===== src/rtl/fetch_buffer_if.sv =====
// Fetch buffer bus bundle: control strobes, memory request channel and
// decode-side queue head. The master view belongs to the fetch buffer,
// the slave view to the surrounding core (decode, memory, branch unit).
interface fetch_buffer_if #(
    parameter int ADDR_W  = 16,
    parameter int INSTR_W = 16,
    parameter int DEPTH   = 4
);
    localparam int CNT_W = $clog2(DEPTH) + 1;

    // Fetch control
    logic               halt;
    logic               redirect_valid;
    logic [ADDR_W-1:0]  redirect_pc;

    // Memory request channel
    logic               mem_req;
    logic [ADDR_W-1:0]  mem_addr;
    logic               mem_ack;
    logic [INSTR_W-1:0] mem_rdata;

    // Decode-side queue head
    logic               out_valid;
    logic               out_ready;
    logic [INSTR_W-1:0] out_instr;
    logic [ADDR_W-1:0]  out_pc;
    logic [CNT_W-1:0]   count;

    modport master (
        input  halt, redirect_valid, redirect_pc,
        input  mem_ack, mem_rdata,
        input  out_ready,
        output mem_req, mem_addr,
        output out_valid, out_instr, out_pc, count
    );

    modport slave (
        output halt, redirect_valid, redirect_pc,
        output mem_ack, mem_rdata,
        output out_ready,
        input  mem_req, mem_addr,
        input  out_valid, out_instr, out_pc, count
    );
endinterface


===== src/rtl/fetch_buffer.sv =====
// Instruction fetch buffer: issues one memory read at a time from fetch_pc,
// queues {pc, instruction} pairs for decode, and handles redirects by
// flushing the queue and discarding any response still in flight.
module fetch_buffer #(
    parameter int              ADDR_W   = 16,
    parameter int              INSTR_W  = 16,
    parameter int              DEPTH    = 4,
    parameter logic [ADDR_W-1:0] RESET_PC = 16'h0064
) (
    input logic            clk,
    input logic            rst,
    fetch_buffer_if.master bus
);
    localparam int                PTR_W = $clog2(DEPTH);
    localparam int                CNT_W = PTR_W + 1;
    localparam logic [ADDR_W-1:0] STEP  = ADDR_W'(INSTR_W / 8);
    localparam logic [CNT_W-1:0]  FULL  = CNT_W'(DEPTH);

    typedef enum logic [1:0] {
        S_IDLE,
        S_REQ,
        S_DROP
    } state_t;

    state_t             state;
    logic               req_q;
    logic [ADDR_W-1:0]  addr_q;
    logic [ADDR_W-1:0]  fetch_pc;
    logic [ADDR_W-1:0]  fetch_pc_inc;

    logic [INSTR_W-1:0] instr_q [DEPTH];
    logic [ADDR_W-1:0]  pc_q    [DEPTH];
    logic [PTR_W-1:0]   wr_ptr;
    logic [PTR_W-1:0]   rd_ptr;
    logic [CNT_W-1:0]   count_q;
    logic [CNT_W-1:0]   count_next;

    logic               redirect;
    logic               ack;
    logic               push;
    logic               pop;
    logic               head_valid;
    logic               issue_now;
    logic               issue_next;

    assign redirect     = bus.redirect_valid;
    assign ack          = bus.mem_ack;
    assign fetch_pc_inc = fetch_pc + STEP;
    assign head_valid   = (count_q != '0);

    // A response is kept only when it answers a live request and no redirect
    // arrives with it; a redirect also supersedes any pop in the same cycle.
    assign push = (state == S_REQ) && ack && !redirect;
    assign pop  = head_valid && bus.out_ready && !redirect;

    // Occupancy after this cycle's push/pop/flush.
    // NOTE: always_comb assigns a default first so no path leaves count_next
    // unassigned, which would otherwise infer a latch.
    always_comb begin
        count_next = count_q;
        if (redirect) begin
            count_next = '0;
        end else if (push && !pop) begin
            count_next = count_q + CNT_W'(1);
        end else if (pop && !push) begin
            count_next = count_q - CNT_W'(1);
        end
    end

    // Issue from IDLE looks at the current occupancy; back-to-back reissue
    // after a completed request looks at occupancy after the push/pop, so a
    // request is only ever made when its response is guaranteed a slot.
    assign issue_now  = !bus.halt && !redirect && (count_q < FULL);
    assign issue_next = !bus.halt && !redirect && (count_next < FULL);

    // Memory FSM: one outstanding request, registered mem_req/mem_addr held
    // stable from entry to REQ/DROP through the ack cycle.
    // NOTE: sequential state uses non-blocking assignments so every register
    // samples pre-edge values regardless of statement order.
    always_ff @(posedge clk or posedge rst) begin
        if (rst) begin
            state    <= S_IDLE;
            req_q    <= 1'b0;
            addr_q   <= '0;
            fetch_pc <= RESET_PC;
        end else begin
            case (state)
                S_IDLE: begin
                    if (redirect) begin
                        fetch_pc <= bus.redirect_pc;
                    end else if (issue_now) begin
                        state  <= S_REQ;
                        req_q  <= 1'b1;
                        addr_q <= fetch_pc;
                    end
                end
                S_REQ: begin
                    if (redirect) begin
                        fetch_pc <= bus.redirect_pc;
                        if (ack) begin
                            state <= S_IDLE;
                            req_q <= 1'b0;
                        end else begin
                            state <= S_DROP;
                        end
                    end else if (ack) begin
                        fetch_pc <= fetch_pc_inc;
                        if (issue_next) begin
                            addr_q <= fetch_pc_inc;
                        end else begin
                            state <= S_IDLE;
                            req_q <= 1'b0;
                        end
                    end
                end
                S_DROP: begin
                    if (redirect) begin
                        fetch_pc <= bus.redirect_pc;
                    end
                    if (ack) begin
                        state <= S_IDLE;
                        req_q <= 1'b0;
                    end
                end
                default: begin
                    state <= S_IDLE;
                    req_q <= 1'b0;
                end
            endcase
        end
    end

    // Queue storage write.
    // NOTE: the entry array is deliberately not reset; the head outputs are
    // gated by out_valid, so stale contents can never reach decode.
    always_ff @(posedge clk) begin
        if (push) begin
            instr_q[wr_ptr] <= bus.mem_rdata;
            pc_q[wr_ptr]    <= fetch_pc;
        end
    end

    // Queue pointers and occupancy; a redirect empties the queue.
    always_ff @(posedge clk or posedge rst) begin
        if (rst) begin
            wr_ptr  <= '0;
            rd_ptr  <= '0;
            count_q <= '0;
        end else if (redirect) begin
            wr_ptr  <= '0;
            rd_ptr  <= '0;
            count_q <= '0;
        end else begin
            if (push) begin
                wr_ptr <= wr_ptr + PTR_W'(1);
            end
            if (pop) begin
                rd_ptr <= rd_ptr + PTR_W'(1);
            end
            count_q <= count_next;
        end
    end

    assign bus.mem_req   = req_q;
    assign bus.mem_addr  = addr_q;
    assign bus.count     = count_q;
    assign bus.out_valid = head_valid;
    assign bus.out_instr = head_valid ? instr_q[rd_ptr] : '0;
    assign bus.out_pc    = head_valid ? pc_q[rd_ptr]    : '0;

endmodule


===== src/flat_wrapper.sv =====
// flat-port wrapper written by rule: the top's interface ports become plain ports
module fetch_buffer_flat 
#(
    parameter int              ADDR_W   = 16,
    parameter int              INSTR_W  = 16,
    parameter int              DEPTH    = 4,
    parameter logic [ADDR_W-1:0] RESET_PC = 16'h0064
)
  (clk, rst, bus_halt, bus_redirect_valid, bus_redirect_pc, bus_mem_ack, bus_mem_rdata, bus_out_ready, bus_mem_req, bus_mem_addr, bus_out_valid, bus_out_instr, bus_out_pc, bus_count);
  fetch_buffer_if #(.ADDR_W(ADDR_W), .INSTR_W(INSTR_W), .DEPTH(DEPTH)) bus_i ();
  input logic clk;
  input logic rst;
  input wire logic [$bits(bus_i.halt)-1:0] bus_halt;
  input wire logic [$bits(bus_i.redirect_valid)-1:0] bus_redirect_valid;
  input wire logic [$bits(bus_i.redirect_pc)-1:0] bus_redirect_pc;
  input wire logic [$bits(bus_i.mem_ack)-1:0] bus_mem_ack;
  input wire logic [$bits(bus_i.mem_rdata)-1:0] bus_mem_rdata;
  input wire logic [$bits(bus_i.out_ready)-1:0] bus_out_ready;
  output wire logic [$bits(bus_i.mem_req)-1:0] bus_mem_req;
  output wire logic [$bits(bus_i.mem_addr)-1:0] bus_mem_addr;
  output wire logic [$bits(bus_i.out_valid)-1:0] bus_out_valid;
  output wire logic [$bits(bus_i.out_instr)-1:0] bus_out_instr;
  output wire logic [$bits(bus_i.out_pc)-1:0] bus_out_pc;
  output wire logic [$bits(bus_i.count)-1:0] bus_count;
  assign bus_i.halt = bus_halt;
  assign bus_i.redirect_valid = bus_redirect_valid;
  assign bus_i.redirect_pc = bus_redirect_pc;
  assign bus_i.mem_ack = bus_mem_ack;
  assign bus_i.mem_rdata = bus_mem_rdata;
  assign bus_i.out_ready = bus_out_ready;
  assign bus_mem_req = bus_i.mem_req;
  assign bus_mem_addr = bus_i.mem_addr;
  assign bus_out_valid = bus_i.out_valid;
  assign bus_out_instr = bus_i.out_instr;
  assign bus_out_pc = bus_i.out_pc;
  assign bus_count = bus_i.count;
  fetch_buffer #(.ADDR_W(ADDR_W), .INSTR_W(INSTR_W), .DEPTH(DEPTH), .RESET_PC(RESET_PC)) u_core (.clk(clk), .rst(rst), .bus(bus_i));
endmodule

===== config.mk =====
export PLATFORM = asap7
export DESIGN_NAME = fetch_buffer_flat
export DESIGN_NICKNAME = d
export VERILOG_FILES = /design/src/rtl/fetch_buffer_if.sv /design/src/rtl/fetch_buffer.sv /design/src/flat_wrapper.sv
export SDC_FILE = /design/constraint.sdc
export NUM_CORES = 1
export LEC_CHECK = 0
export BUFFER_PORTS_ARGS = -buffer_cell BUFx2_ASAP7_75t_R
export CAP_MARGIN = 20
export CORE_ASPECT_RATIO = 0.9
export CORE_MARGIN = 2
export CORE_UTILIZATION = 45
export CORNER = TC
export CTS_CLUSTER_DIAMETER = 30
export DETAILED_ROUTE_END_ITERATION = 10
export HOLD_SLACK_MARGIN = 15.0
export PLACE_DENSITY = 0.65
export SYNTH_ARGS = -nofsm -noshare
export SYNTH_HDL_FRONTEND = slang
export SYNTH_SLANG_ARGS = --single-unit

===== constraint.sdc =====
# times in ps, capacitances in fF
create_clock -name clk -period 350 [get_ports clk]
set_input_delay 87.5 -clock clk [delete_from_list [all_inputs] [get_ports clk]]
set_output_delay 87.5 -clock clk [all_outputs]
set_load 0.5 [all_outputs]

---- Word level (Yosys, flattened, before mapping) ----
Memories as Yosys holds them, arrays and structs flattened.
Index checks and enable logic that the tools add are counted.
word-level totals
  register bits ........................... 42
  bits in latches ......................... 0
  RAM bits ................................ 128
  memory bits (read-only) ................. 0
  input bits .............................. 38
  logic and storage cells ................. 88
  memories ................................ 2
memories
  memory          words  bits a word  rd ports  clocked after Yosys merged registers in  write ports  line                text
  u_core.instr_q  4      16           1         0                                        1            fetch_buffer.sv:31  logic [INSTR_W-1:0] instr_q [DEPTH];
  u_core.pc_q     4      16           1         0                                        1            fetch_buffer.sv:32  logic [ADDR_W-1:0] pc_q [DEPTH];
cells by class
  add/sub/neg operators ................... 5
  multipliers ............................. 0
  divide/modulo/power cells ............... 0
  order comparisons ....................... 2
  eq/ne operators ......................... 11
  shifts and indexed selects .............. 0
  multiplexer cells ....................... 37
  bitwise logic cells ..................... 0
  reduce and logical (&&, ||, !) cells .... 24
operators by type and width
  cell                   count
  $mux 16                10
  $pmux 16 s2            2
  $mux 2                 11
  $add 16x2->16 const B  1
  $mux 3                 4
  $logic_and 1x1->1      9
  $mux 1                 8
  $ne 2x2->1 const B     4
  $reduce_bool 2->1      4
  $lt 3x3->1 const B     2
  $ne 2x1->1 const B     3
  $ne 3x3->1 const B     2
  $pmux 2 s3             1
  $reduce_and 6->1       1
  $reduce_and 5->1       1
  $add 2x1->2 const B    2
  $logic_not 1->1        4
  $reduce_and 4->1       1
  $add 3x1->3 const B    1
  $pmux 1 s3             1
  $reduce_and 3->1       1
  $reduce_bool 3->1      1
  $sub 3x1->3 const B    1
  $eq 2x1->1 const B     1
  3 further kinds        3

---- Logic depth before layout (Yosys ltp) ----
Gate-level depths: netlist (run 1).
  word-level depth ........................ 14
  mapped depth ............................ 8
  mapped depth without buffers ............ 6

---- Least setup slack after synthesis (run 1) ----
Ideal clock, no wire load.
  path kind ............................... input port to flip-flop
  from .................................... input bus_redirect_valid
  to ...................................... memory u_core.pc_q[2][11]
  arrival ................................. 318.1 ps
  setup slack ............................. 13.5 ps
  stages .................................. 8
  path buffers ............................ 2
  cell sequence ........................... BUFx2 > INVx1 > AND4x1 > NAND2x1 > OR2x2 > BUFx2 > NAND2x1 > OA21x2
between the ends
  cells in the longest elaborated chain, start to end .. 4
RTL lines
  item                          line                 text
  from (decl)                   flat_wrapper.sv:14   input wire logic [$bits(bus_i.redirect_valid)-1:0] bus_redirect_valid;
  $logic_not 1->1               fetch_buffer.sv:53   assign push = (state == S_REQ) && ack && !redirect;
  $logic_and 1x1->1             fetch_buffer.sv:53
  $mux 1                        fetch_buffer.sv:137  if (push) begin
  $mux 1 (implied by the code)  fetch_buffer.sv:139  pc_q[wr_ptr] <= fetch_pc;
  to (decl)                     fetch_buffer.sv:32
No other way between the ends.

---- Final worst setup path (run 1) ----
  from .................................... register u_core.rd_ptr[0]
  to ...................................... output bus_out_pc[13]
between the ends
  cells in the longest elaborated chain, start to end .. 2
RTL lines
  item                    line                 text
  from (decl)             fetch_buffer.sv:34   logic [PTR_W-1:0] rd_ptr;
  from (signal assigned)  fetch_buffer.sv:158  rd_ptr <= rd_ptr + PTR_W'(1);
  $mem_v2 4x16            --
  $mux 16                 fetch_buffer.sv:169  assign bus.out_pc = head_valid ? pc_q[rd_ptr] : '0;
  to (decl)               flat_wrapper.sv:23   output wire logic [$bits(bus_i.out_pc)-1:0] bus_out_pc;
No other way between the ends.

==> impl_results.md, run 1 <==
- Worst Path Max Fanout: 20
- Detailed Routing Iterations Pass 1: 4
- Effective utilization at floorplan: a little under half
- Failing checks: negative setup slack
- Insertion delay of the later-clocked pin in the worst-skew pair: slightly below 90 ps
- Count of unresolved DRC violations after routing: 0
- Hold Buf Count CTS: 0
- Count of H-tree levels built during CTS: 4
- Largest net degree at the start of global routing: 43
- Final #Nets: 1149
- Detailed-placement wirelength estimate: between 1.5 and 2 mm
- Startpoint-to-endpoint class of the critical path: reg2out
- Number of I/O pins: 91
- Longest Clk Path Bufs: 2
- Area fraction of the dominant cell type after synthesis: between 20 and 30%
- Post-synthesis area per instance: roughly 0.13 µm²
- Post-route clock skew: approximately 8.6 ps
- Total routing resource utilization after global routing: roughly 7.5%
- Via count normalized by instance count: between 6 and 7
- Vias in the first global route: approximately 7600
- # fillers: between 1000 and 1500
- Ys flop type: DFFHQNx1_ASAP7_75t_R
- Horizontal die dimension: around 22 µm
- Max Clock Freq: 2560 MHz
- TritonCTS buffer count: 17
- Proportion of synthesized chip area in sequential cells: approximately 43%
- PD cells: 17200 nW/µm²
- Max incr delay on CP: around 60 ps
- Standby leakage power: around 0.14 µW
- Max-cap check violation count: 0
- Post-synthesis instance area: between 100 and 150 µm²
- Critical path startpoint category: flip-flop
- Final ANT Viol Nets: 0
- Root buffer cell: BUFx4_ASAP7_75t_R
- Post-Route WL: 2.67 mm
- Period utilisation layout: 112%
- Final Hold Violating Endpoints: 0
- Sink Count: 170
- Placed inst area: around 140 µm²
- Slew @ Worst Pin: between 100 and 150 ps
- Max Transition Viols Final: 0
- Clock tree from TritonCTS: built
- Worst Slack Setup Final: -40.5 ps
- Cell breakdown of the critical path: BUFx6f > BUFx24 > NAND2x2 > OA211x2 > OA21x2 > BUFx3
- Vias post-DR: 8656
- DRC violation total after the first TritonRoute iteration: 232
- Total of buffers placed on input and output ports: 90
- Clock-pin slew on the worst setup and hold paths: 18 ps
- Netlist cell types: 32
- Yosys synthesis warning count: 1
- Average wire length per cell after detail routing: 2.16 µm
- Final setup TNS: -1192 ps
- Share of final-layout standard cells stronger than drive strength 1: 39.9%
- Fraction of the core area covered by cells at the end of the flow: ~54%
- GPL Wtd Cong: 0.544
- Largest vdd supply drop: between 0.004 and 0.005 V
- Std-Cell Core Area: approximately 270 µm²
- Cell area after layout: approximately 150 µm²
- Setup repair after global routing missed its margin: true
- Overall die area: approximately 430 µm²
- CP arrival: about 300 ps
- Cell taking the most area after synthesis: DFFHQNx1_ASAP7_75t_R
- Min cycle time layout: slightly below 400 ps
- # rows: 57
- Headroom to the max-slew limit: ~57%
- Pre-CTS WS: between 15 and 20 ps
- Top cells by area in the synthesized netlist: DFFHQNx1_ASAP7_75t_R 30%, DFFASRHQNx1_ASAP7_75t_R 13%, NAND2x1_ASAP7_75t_R 9.5%, OA21x2_ASAP7_75t_R 7.8%, AO21x1_ASAP7_75t_R 6.6%
- Flop and latch count out of synthesis: 170
- Class of the tightest hold or removal check: in2reg
- Syn-to-layout area delta: 16.3%
- Global route overflow: 0
- FFs w/ async S/R, synth: 24.7%
- First-pass GRT wire length: between 4 and 5 mm
- Critical path's slowest cell: DFFASRHQNx1_ASAP7_75t_R
- Final setup violation count: 32
- Endpoint required time on the critical path: around 260 ps
- Run status: finished with violations
- N_diodes: 0
- Number of instances in the synthesized netlist: just under 1000
- Chip Height: ~20 µm
- Critical Path Sink Type: output pin
-- through the flow --
stage               hold slack, ps  power (µW)  instances
finish                        22.1        2500       1238
global route                  16.0        2590       1238
CTS                           22.0        2480       1233
detailed placement            53.9        1950       1194
global placement              53.4        1940       1194
floorplan                     52.1        1770       1017
-- worst max-delay path, delay by kind of cell (launching register included) --
kind,cells,cell delay (ps)
AOI/OAI and AO/OA,2,62
and+or+nand+nor,1,11
DFF,1,60
buffers and inverters,3,73
-- cells in the mapped netlist (all sizes together) (4+ instances only) --
cell,count
OR3,22
AND2,58
OR2,12
XNOR2,17
OAI21,15
BUF,75
OA211,68
AOI21,22
NOR2,48
DFFHQN,128
NAND2,135
OR4,4
OA21,95
DFFASRHQN,42
AO21,95
INV,104
AND3,18
AO32,5
-- final cells by class --
class | count | area (µm²) | share of cell area (%)
Multi-Input combinational cell | 626 | 61.8 | 42.6
Sequential cell | 170 | 53.2 | 36.7
Timing Repair Buffer | 150 | 14.9 | 10.2
Inverter | 104 | 4.61 | 3.17
Clock buffer | 22 | 4.32 | 2.97
Tap cell | 114 | 3.32 | 2.29
Tie cell | 42 | 1.84 | 1.27
Clock inverter | 10 | 1.18 | 0.813
-- power by group --
group          leakage [µW]  internal (µW)  total [µW]  switching [µW]
registers            0.0357            879        1010             129
clock network       0.00759            269         505             236
logic                0.0965            546         984             437
-- worst paths after layout --
| kind | startpoint | endpoint | slack [ps] | depth (start not counted) |
|---|---|---|---|---|
| worst max-delay path | u_core.rd_ptr[0] | bus_out_pc[13] | -41 | 6 |
| worst min-delay path | bus_redirect_pc[8] | u_core.fetch_pc[8] | 22 | 3 |
| worst max register to register | u_core.state[1] | u_core.bus.mem_addr[13] | 29 | 7 |
| worst min register to register | u_core.pc_q[0][4] | u_core.pc_q[0][4] | 54 | 1 |
| max in group asynchronous | rst | u_core.rd_ptr[1] | 232 | 3 |
| min in group asynchronous | rst | u_core.fetch_pc[1] | 28 | 2 |
-- cell usage in the layout (no fill, tap or decap), types with 48 or more instances in the layout --
master,synthesis,final
OA21x2_ASAP7_75t_R,95,95
DFFHQNx1_ASAP7_75t_R,128,128
NOR2x1_ASAP7_75t_R,48,48
BUFx2_ASAP7_75t_R,70,59
NAND2x1_ASAP7_75t_R,135,125
BUFx3_ASAP7_75t_R,1,70
OA211x2_ASAP7_75t_R,68,68
AO21x1_ASAP7_75t_R,94,94
AND2x2_ASAP7_75t_R,58,58
INVx1_ASAP7_75t_R,103,100
-- routing by layer --
layer  wire (µm)  track usage, %  share of wire, %
M2          1130            18.2                42
M3          1240            14.2                46
M5            81            1.94               3.0
M6             0               0                 0
M7             0               0                 0
M4           225            2.46               8.4
-- timing repair --
item | in CTS | in global routing
endpoints found under the setup margin | 33 | 33
gates cloned | 4 | 3
pin swaps | 0 | 11
resized for setup | 40 | 22
setup buffers | 3 | 2
-- flip-flops by register name (all words and copies together) (netlist names) --
signal and count:
u_core.pc_q 64, u_core.state 2, u_core.bus.mem_addr 16, u_core.bus.count 3, u_core.wr_ptr 2, u_core.bus.mem_req 1
u_core.fetch_pc 16, u_core.instr_q 64, u_core.rd_ptr 2
-- logic make-up (layout without fill, tap and decap cells) --
family	after synthesis	count (layout)	share of synthesized area (%)
compound gates	305	305	25.3
simple gates	303	303	21.4
buf+inv	179	286	8.28
flops	170	170	42.6
xor+xnor	18	18	2.32
other cells	1	42	0.0350
Note: power is estimated with default switching activity, not from simulation.
==> inputs of run 2 (changes only) <==
--- a/config.mk
+++ b/config.mk
@@ -7,7 +7,6 @@
 export LEC_CHECK = 0
 export BUFFER_PORTS_ARGS = -buffer_cell BUFx2_ASAP7_75t_R
 export CAP_MARGIN = 20
-export CORE_ASPECT_RATIO = 0.9
 export CORE_MARGIN = 2
 export CORE_UTILIZATION = 45
 export CORNER = TC
==> run 2 against run 1 <==
The run still ends with negative setup slack unresolved. Non-clock buffer count rose by 3. Die area barely moved. Sequential cell count did not move. Worst setup slack got worse by 2.4 ps. Cell count rose by 0.89%. Combinational power fell by 3.7%. Fmax fell by 0.60%. Critical endpoint is now bus_out_pc[11]. Critical path depth did not move.
==> impl_results.md, run 2 (synthesis gave the netlist of run 1 again) <==
- Slew @ Worst Pin: slightly above 100 ps
- Overall die area: roughly 430 µm²
- TritonCTS buffer count: 17
- Global route overflow: 0
- Number of cells on the worst reg-to-reg path: 7
- Worst reg2reg endpoint: u_core.bus.mem_addr[5]
- Vias in the first global route: between 7000 and 8000
- Headroom to the max-slew limit: roughly two thirds
- Sink Count: 170
- Final #Nets: 1152
- DRC violation total after the first TritonRoute iteration: a little over 200
- Worst hold path startpoint: bus_mem_rdata[4]
- Vias post-DR: approximately 8600
- Total of buffers placed on input and output ports: 90
- Max incr delay on CP: between 60 and 70 ps
- First-pass GRT wire length: 3.91 mm
- Detailed Routing Iterations Pass 1: 4
- Number of I/O pins: a little over 90
- Launching point of the worst reg2reg path: u_core.state[1]
- Post-layout power: 2520 µW
- Worst R2R Setup Slack: 23 ps
- Critical path startpoint category: flip-flop
- Syn-to-layout area delta: 15.9%
- Final Hold Violating Endpoints: 0
- Final setup violation count: 32
- Largest registers: u_core.instr_q (64), u_core.pc_q (64)
- Max-cap check violation count: 0
- Detailed-placement wirelength estimate: ~1.8 mm
- Fin cells: between 1000 and 1500
- Root buffer cell: BUFx4_ASAP7_75t_R
- Total routing resource utilization after global routing: 7.01%
- Worst Path Max Fanout: 21
- Chip Height: between 20 and 25 µm
- Largest vdd supply drop: between 0.006 and 0.007 V
- Startpoint-to-endpoint class of the critical path: reg2out
- Critical Path Sink Type: output pin
- PD cells: 17400 nW/µm²
- Dominant delay contributor by cell family on the critical path: buffers and inverters
- Commonest cells after routing, fill and taps aside: 133 x NAND2x1_ASAP7_75t_R, 128 x DFFHQNx1_ASAP7_75t_R, 100 x INVx1_ASAP7_75t_R
- Max Clock Freq: roughly 2500 MHz
- Clock tree from TritonCTS: built
- Count of H-tree levels built during CTS: 4
- Critical path's slowest cell: DFFASRHQNx1_ASAP7_75t_R
- Via count normalized by instance count: approximately 6.9
- Number of cells on the critical path: 6
- Endpoint required time on the critical path: ~260 ps
- Placed inst area: approximately 140 µm²
- GPL Wtd Cong: approximately 0.55
- Share of final-layout standard cells stronger than drive strength 1: approximately 39%
- CP arrival: just over 300 ps
- Effective utilization at floorplan: a little under half
- Cell area after layout: around 140 µm²
- Class of the tightest hold or removal check: in2reg
- Min cycle time layout: approximately 400 ps
- # rows: 61
- Max Transition Viols Final: 0
- Number of instances on the worst hold path: 2
- Cell count after placement: 1208
- Post-Route WL: between 2 and 3 mm
- Cell breakdown of the critical path: BUFx6f > BUFx12f > NAND2x1 > OA211x2 > OA21x2 > BUFx2
- Horizontal die dimension: around 21 µm
- Standby leakage power: 0.136 µW
- Average wire length per cell after detail routing: 2.02 µm
- Setup repair after global routing missed its margin: true
- Run status: finished with violations
- Worst Slack Setup Final: -42.9 ps
- Largest net degree at the start of global routing: between 40 and 50
- Insertion delay of the later-clocked pin in the worst-skew pair: between 80 and 90 ps
- Fraction of the core area covered by cells at the end of the flow: about 53%
- Min-Delay Endpoint: u_core.instr_q[0][4]
- Total buffers and inverters traversed by the critical path: 3
- Failing checks: negative setup slack
- Commonest non-fill, non-tap cell in the layout: NAND2x1_ASAP7_75t_R
- Count of unresolved DRC violations after routing: 0
- N_diodes: 0
- Longest Clk Path Bufs: 2
- Final ANT Viol Nets: 0
- Post-route clock skew: around 5.7 ps
- Clock-pin slew on the worst setup and hold paths: 22 ps
- Std-Cell Core Area: ~270 µm²
- Period utilisation layout: 112%
-- run 2: changes by cell type in the layout (fill, tap and decap cells not counted) --
cell | before | now
BUFx12f_ASAP7_75t_R | 3 | 2
OR3x2_ASAP7_75t_R | 0 | 1
CKINVDCx6p67_ASAP7_75t_R | 0 | 1
NAND2x1_ASAP7_75t_R | 125 | 133
BUFx24_ASAP7_75t_R | 2 | 3
BUFx16f_ASAP7_75t_R | 3 | 0
OR3x1_ASAP7_75t_R | 22 | 21
BUFx4f_ASAP7_75t_R | 5 | 1
NAND2x2_ASAP7_75t_R | 10 | 2
INVx5_ASAP7_75t_R | 1 | 2
BUFx6f_ASAP7_75t_R | 8 | 12
BUFx2_ASAP7_75t_R | 59 | 90
BUFx3_ASAP7_75t_R | 70 | 45
INVx3_ASAP7_75t_R | 4 | 2
-- run 2: worst max-delay path by stage --
stage | startpoint | endpoint | slack (ps)
2_1_floorplan | bus_redirect_valid | u_core.pc_q[2][11] | 14
3_3_place_gp | bus_redirect_valid | u_core.pc_q[2][8] | 21
3_5_place_dp | bus_redirect_valid | u_core.pc_q[2][7] | 16
4_1_cts | u_core.rd_ptr[0] | bus_out_pc[1] | -44
5_1_grt | u_core.rd_ptr[0] | bus_out_instr[4] | -53
6_report | u_core.rd_ptr[0] | bus_out_pc[11] | -43
-- run 2: cell type report --
type	instances	area [µm²]
sequential	170	53.2
tap	122	3.56
inverter	104	4.61
clock buffer	22	5.09
timing repair buffer	153	13.5
fill	1487	128
multi-input combinational	626	61.4
clock inverter	10	1.49
tie	42	1.84
-- run 2: what timing repair did --
item	CTS	global route
hold endpoints to repair	0	5
endpoints found under the setup margin	33	33
pin swaps	0	1
hold buffers	0	1
resized for setup	11	9
cloned	0	2
setup buffers	3	3
-- run 2: layer usage --
metal	up-vias	wire length [µm]	GRT usage (%)
M1	3444	-	-
M2	4727	1080	17.4
M3	386	1140	12.8
M4	76	228	2.39
M5	0	75	1.84
M6	0	0	0
M7	-	0	0
-- run 2: metrics by stage --
step	setup WS, ps	setup TNS (ps)	hold slack [ps]
5_1_grt	-52.6	-1615	20.1
6_report	-42.9	-1296	24.2
3_5_place_dp	16.2	0	53.8
3_3_place_gp	21.1	0	53.4
2_1_floorplan	13.5	0	52.1
4_1_cts	-44.4	-1333	16.1
-- run 2: where the power goes --
| part | total (µW) | switching (µW) | internal [µW] | leakage [µW] |
|---|---|---|---|---|
| Combinational | 948 | 427 | 520 | 0.0912 |
| Sequential | 1000 | 124 | 878 | 0.0357 |
| Clock | 571 | 244 | 327 | 0.00913 |
==> inputs of run 3 (changes only) <==
--- a/config.mk
+++ b/config.mk
@@ -5,6 +5,7 @@
 export SDC_FILE = /design/constraint.sdc
 export NUM_CORES = 1
 export LEC_CHECK = 0
+export ABC_AREA = 1
 export BUFFER_PORTS_ARGS = -buffer_cell BUFx2_ASAP7_75t_R
 export CAP_MARGIN = 20
 export CORE_MARGIN = 2
==> constraint.sdc (replaced) <==
# times in ps, capacitances in fF
create_clock -name clk -period 350 [get_ports clk]
set_input_delay 35 -clock clk [delete_from_list [all_inputs] [get_ports clk]]
set_output_delay 35 -clock clk [all_outputs]
set_load 0.5 [all_outputs]
==> run 3 against run 2 <==
The run now ends clean. Core utilization up 4.0 points. Clock power shrank 8.6%. Worst hold slack got worse by 4.8 ps. First-iteration DRC count decreased by 38%. Critical path depth stayed put. Sequential share of layout area fell by 1.5 points. Via count rose by 3.4%. Global-route usage rose by 0.31 points. Register-to-register slack about the same. Design area up 4.4%. Count of clock-buffer cells in the layout fell by 4.
==> impl_results.md, run 3 <==
- Commonest non-fill, non-tap cell in the layout: BUFx2_ASAP7_75t_R
- Total buffers and inverters traversed by the critical path: 3
- Dominant delay contributor by cell family on the critical path: buffers and inverters
- Cell breakdown of the critical path: NAND2x1 > BUFx3 > NOR2x2 > BUFx6f > AOI21x1 > BUFx3
- Critical Path Sink Type: output pin
- Post-synthesis instance area: 122 µm²
- Layer carrying the most global-route usage: M2
- Max Clock Freq: about 2900 MHz
- Min cycle time layout: approximately 340 ps
- FFs w/ async S/R, synth: 24.7%
- TritonCTS buffer count: 17
- Total routing resource utilization after global routing: roughly 7.3%
- Ys flop type: DFFHQNx1_ASAP7_75t_R
- Via count normalized by instance count: approximately 6.8
- Post-Route WL: between 2 and 3 mm
- Detailed Routing Iterations Pass 1: 2
- Setup repair after global routing missed its margin: true
- Top cells by area in the synthesized netlist: DFFHQNx1_ASAP7_75t_R 31%, DFFASRHQNx1_ASAP7_75t_R 13%, AO21x1_ASAP7_75t_R 13%, NAND2x1_ASAP7_75t_R 11%, OA21x2_ASAP7_75t_R 9.0%
- Root buffer cell: BUFx4_ASAP7_75t_R
- Post-synthesis area per instance: ~0.13 µm²
- Final #Nets: between 1000 and 1500
- Cell taking the most area after synthesis: DFFHQNx1_ASAP7_75t_R
- Detailed-placement wirelength estimate: ~1.6 mm
- Grt M2 use: between 15 and 20%
- Startpoint-to-endpoint class of the critical path: reg2out
- Share of final-layout standard cells stronger than drive strength 1: 35.6%
- Endpoint required time on the critical path: between 300 and 400 ps
- Effective utilization at floorplan: 46.0%
- Final ANT Viol Nets: 0
- Max Transition Viols Final: 0
- Max incr delay on CP: 71 ps
- Largest vdd supply drop: 0.00810 V
- GPL Wtd Cong: ~0.52
- DRC violation total after the first TritonRoute iteration: between 100 and 150
- Class of the tightest hold or removal check: in2reg
- Count of H-tree levels built during CTS: 4
- M3 layer usage reported by global route: between 10% and 20%
- Headroom to the max-slew limit: about 63%
- Std-Cell Core Area: 265 µm²
- Number of I/O pins: 91
- PD cells: roughly 19000 nW/µm²
- Proportion of synthesized chip area in sequential cells: between 40% and 50%
- Sink Count: 170
- Overall die area: around 420 µm²
- Average wire length per cell after detail routing: around 2.0 µm
- Period utilisation layout: a little over nine tenths
- Yosys synthesis warning count: 1
- Clock-pin slew on the worst setup and hold paths: 18 ps
- CP arrival: approximately 300 ps
- Run status: finished clean
- Flop and latch count out of synthesis: between 150 and 200
- Grt M4 use: between 2 and 2.5%
- Post-synth top cells: 175 x AO21x1_ASAP7_75t_R, 149 x NAND2x1_ASAP7_75t_R, 128 x DFFHQNx1_ASAP7_75t_R, 108 x OA21x2_ASAP7_75t_R, 58 x BUFx2_ASAP7_75t_R
- Insertion delay of the later-clocked pin in the worst-skew pair: roughly 87 ps
- Slew @ Worst Pin: around 120 ps
- Post-route clock skew: 7.13 ps
- Commonest cells after routing, fill and taps aside: 202 x BUFx2_ASAP7_75t_R, 175 x AO21x1_ASAP7_75t_R, 149 x NAND2x1_ASAP7_75t_R
- Final Hold Violating Endpoints: 0
- Chip Height: 20.5 µm
- Worst Path Max Fanout: 8
- Max-cap check violation count: 0
- Vias post-DR: slightly below 9000
- Area fraction of the dominant cell type after synthesis: slightly above 30%
- Clock tree from TritonCTS: built
- Largest net degree at the start of global routing: between 60 and 70
- Standby leakage power: approximately 0.13 µW
- Final setup violation count: 0
- Vias in the first global route: a little over 8000
- N_diodes: 0
- Fin cells: between 1000 and 1500
- Critical path's slowest cell: DFFASRHQNx1_ASAP7_75t_R
- Critical path startpoint category: flip-flop
- First-pass GRT wire length: ~4.0 mm
- # rows: 60
- Number of instances in the synthesized netlist: 919
- Most frequently used cell type in the post-synthesis netlist: AO21x1_ASAP7_75t_R
- Largest registers: u_core.instr_q (64), u_core.pc_q (64)
- Horizontal die dimension: 20.5 µm
- Count of unresolved DRC violations after routing: 0
- Total of buffers placed on input and output ports: 90
- Global route overflow: 0
- Cell count after placement: approximately 1100
- Netlist cell types: 27
- Most Frequent Cell on Critical Path: BUFx3_ASAP7_75t_R
- Longest Clk Path Bufs: 2
- Syn-to-layout area delta: 23.7%
- Final-layout worst hold slack: between 15 and 20 ps
[run 3: cell types whose count changed after synthesis, sizes merged, moves of 13 or more]
cell,delta
AO21,+80
OA211,-68
AND2,-54
INV,-46
AOI21,+25
OAI21,+23
XNOR2,-17
NAND2,+16
OR3,-16
BUF,-15
NAND3,+13
OA21,+13
[run 3: worst min-delay path: stages]
cell and delay (ps):
BUFx2_ASAP7_75t_R 13, BUFx2_ASAP7_75t_R 21, BUFx2_ASAP7_75t_R 21, NOR2x1_ASAP7_75t_R 9, AO21x1_ASAP7_75t_R 20
[run 3: where the power goes]
group / leakage (µW) / switching, µW / internal, µW
registers: 0.0350 / 129 / 879
logic: 0.0861 / 642 / 673
clock network: 0.00798 / 263 / 259
total: 0.129 / 1030 / 1810
[run 3: path summary, 6_finish.rpt]
| kind | startpoint | end | slack (ps) | cells after the start |
|---|---|---|---|---|
| min | bus_mem_ack | u_core.state[1] | 19 | 5 |
| min reg2reg | u_core.bus.mem_req | u_core.bus.mem_req | 56 | 1 |
| max | u_core.bus.count[1] | bus_out_pc[14] | 9 | 6 |
| max reg2reg | u_core.bus.count[1] | u_core.bus.mem_addr[0] | 24 | 10 |
| min in group asynchronous | rst | u_core.bus.mem_addr[4] | 22 | 6 |
| max in group asynchronous | rst | u_core.fetch_pc[5] | 275 | 6 |
[run 3: routing by layer]
metal / vias up / wire length (µm)
M1: 3544 / -
M6: 0 / 0
M5: 0 / 68
M3: 384 / 1170
M7: - / 0
M4: 55 / 211
M2: 4943 / 1140
[run 3: layout make-up]
class | instances | area [µm²]
clock buffer | 18 | 3.81
timing repair buffer | 256 | 20.9
tie | 42 | 1.84
clock inverter | 14 | 3.31
multi-input combinational | 630 | 61.7
tap | 120 | 3.50
inverter | 58 | 2.68
sequential | 170 | 53.2
fill | 1403 | 114
[run 3: repair_timing]
item	4_1_cts	5_1_grt
endpoints found under the setup margin	33	31
setup buffers	4	7
gates resized for setup	15	19
hold endpoints to repair	107	0
pin swaps	1	1
hold buffers	120	0
gates cloned	0	4
[run 3: logic make-up after synthesis]
logic type	after synthesis	share of synthesized area [%]
DFF	170	43.6
xor gates and xnor gates	9	1.18
AOI/OAI and AO/OA	379	30.8
buffers and inverters	118	5.78
other	1	0.0359
and+or+nand+nor	242	18.5
[run 3: metrics by stage]
stage	TNS (ps)	instance area (µm²)	setup WS, ps	total power, µW	utilization [%]
finish	0	151	8.95	2850	57.0
global route	-31.2	151	-4.37	2960	57.0
CTS	0	149	0.328	2810	56.4
detailed placement	0	133	39.0	2240	50.1
global placement	0	133	41.3	2240	50.1
floorplan	-223	124	-16.4	1950	-
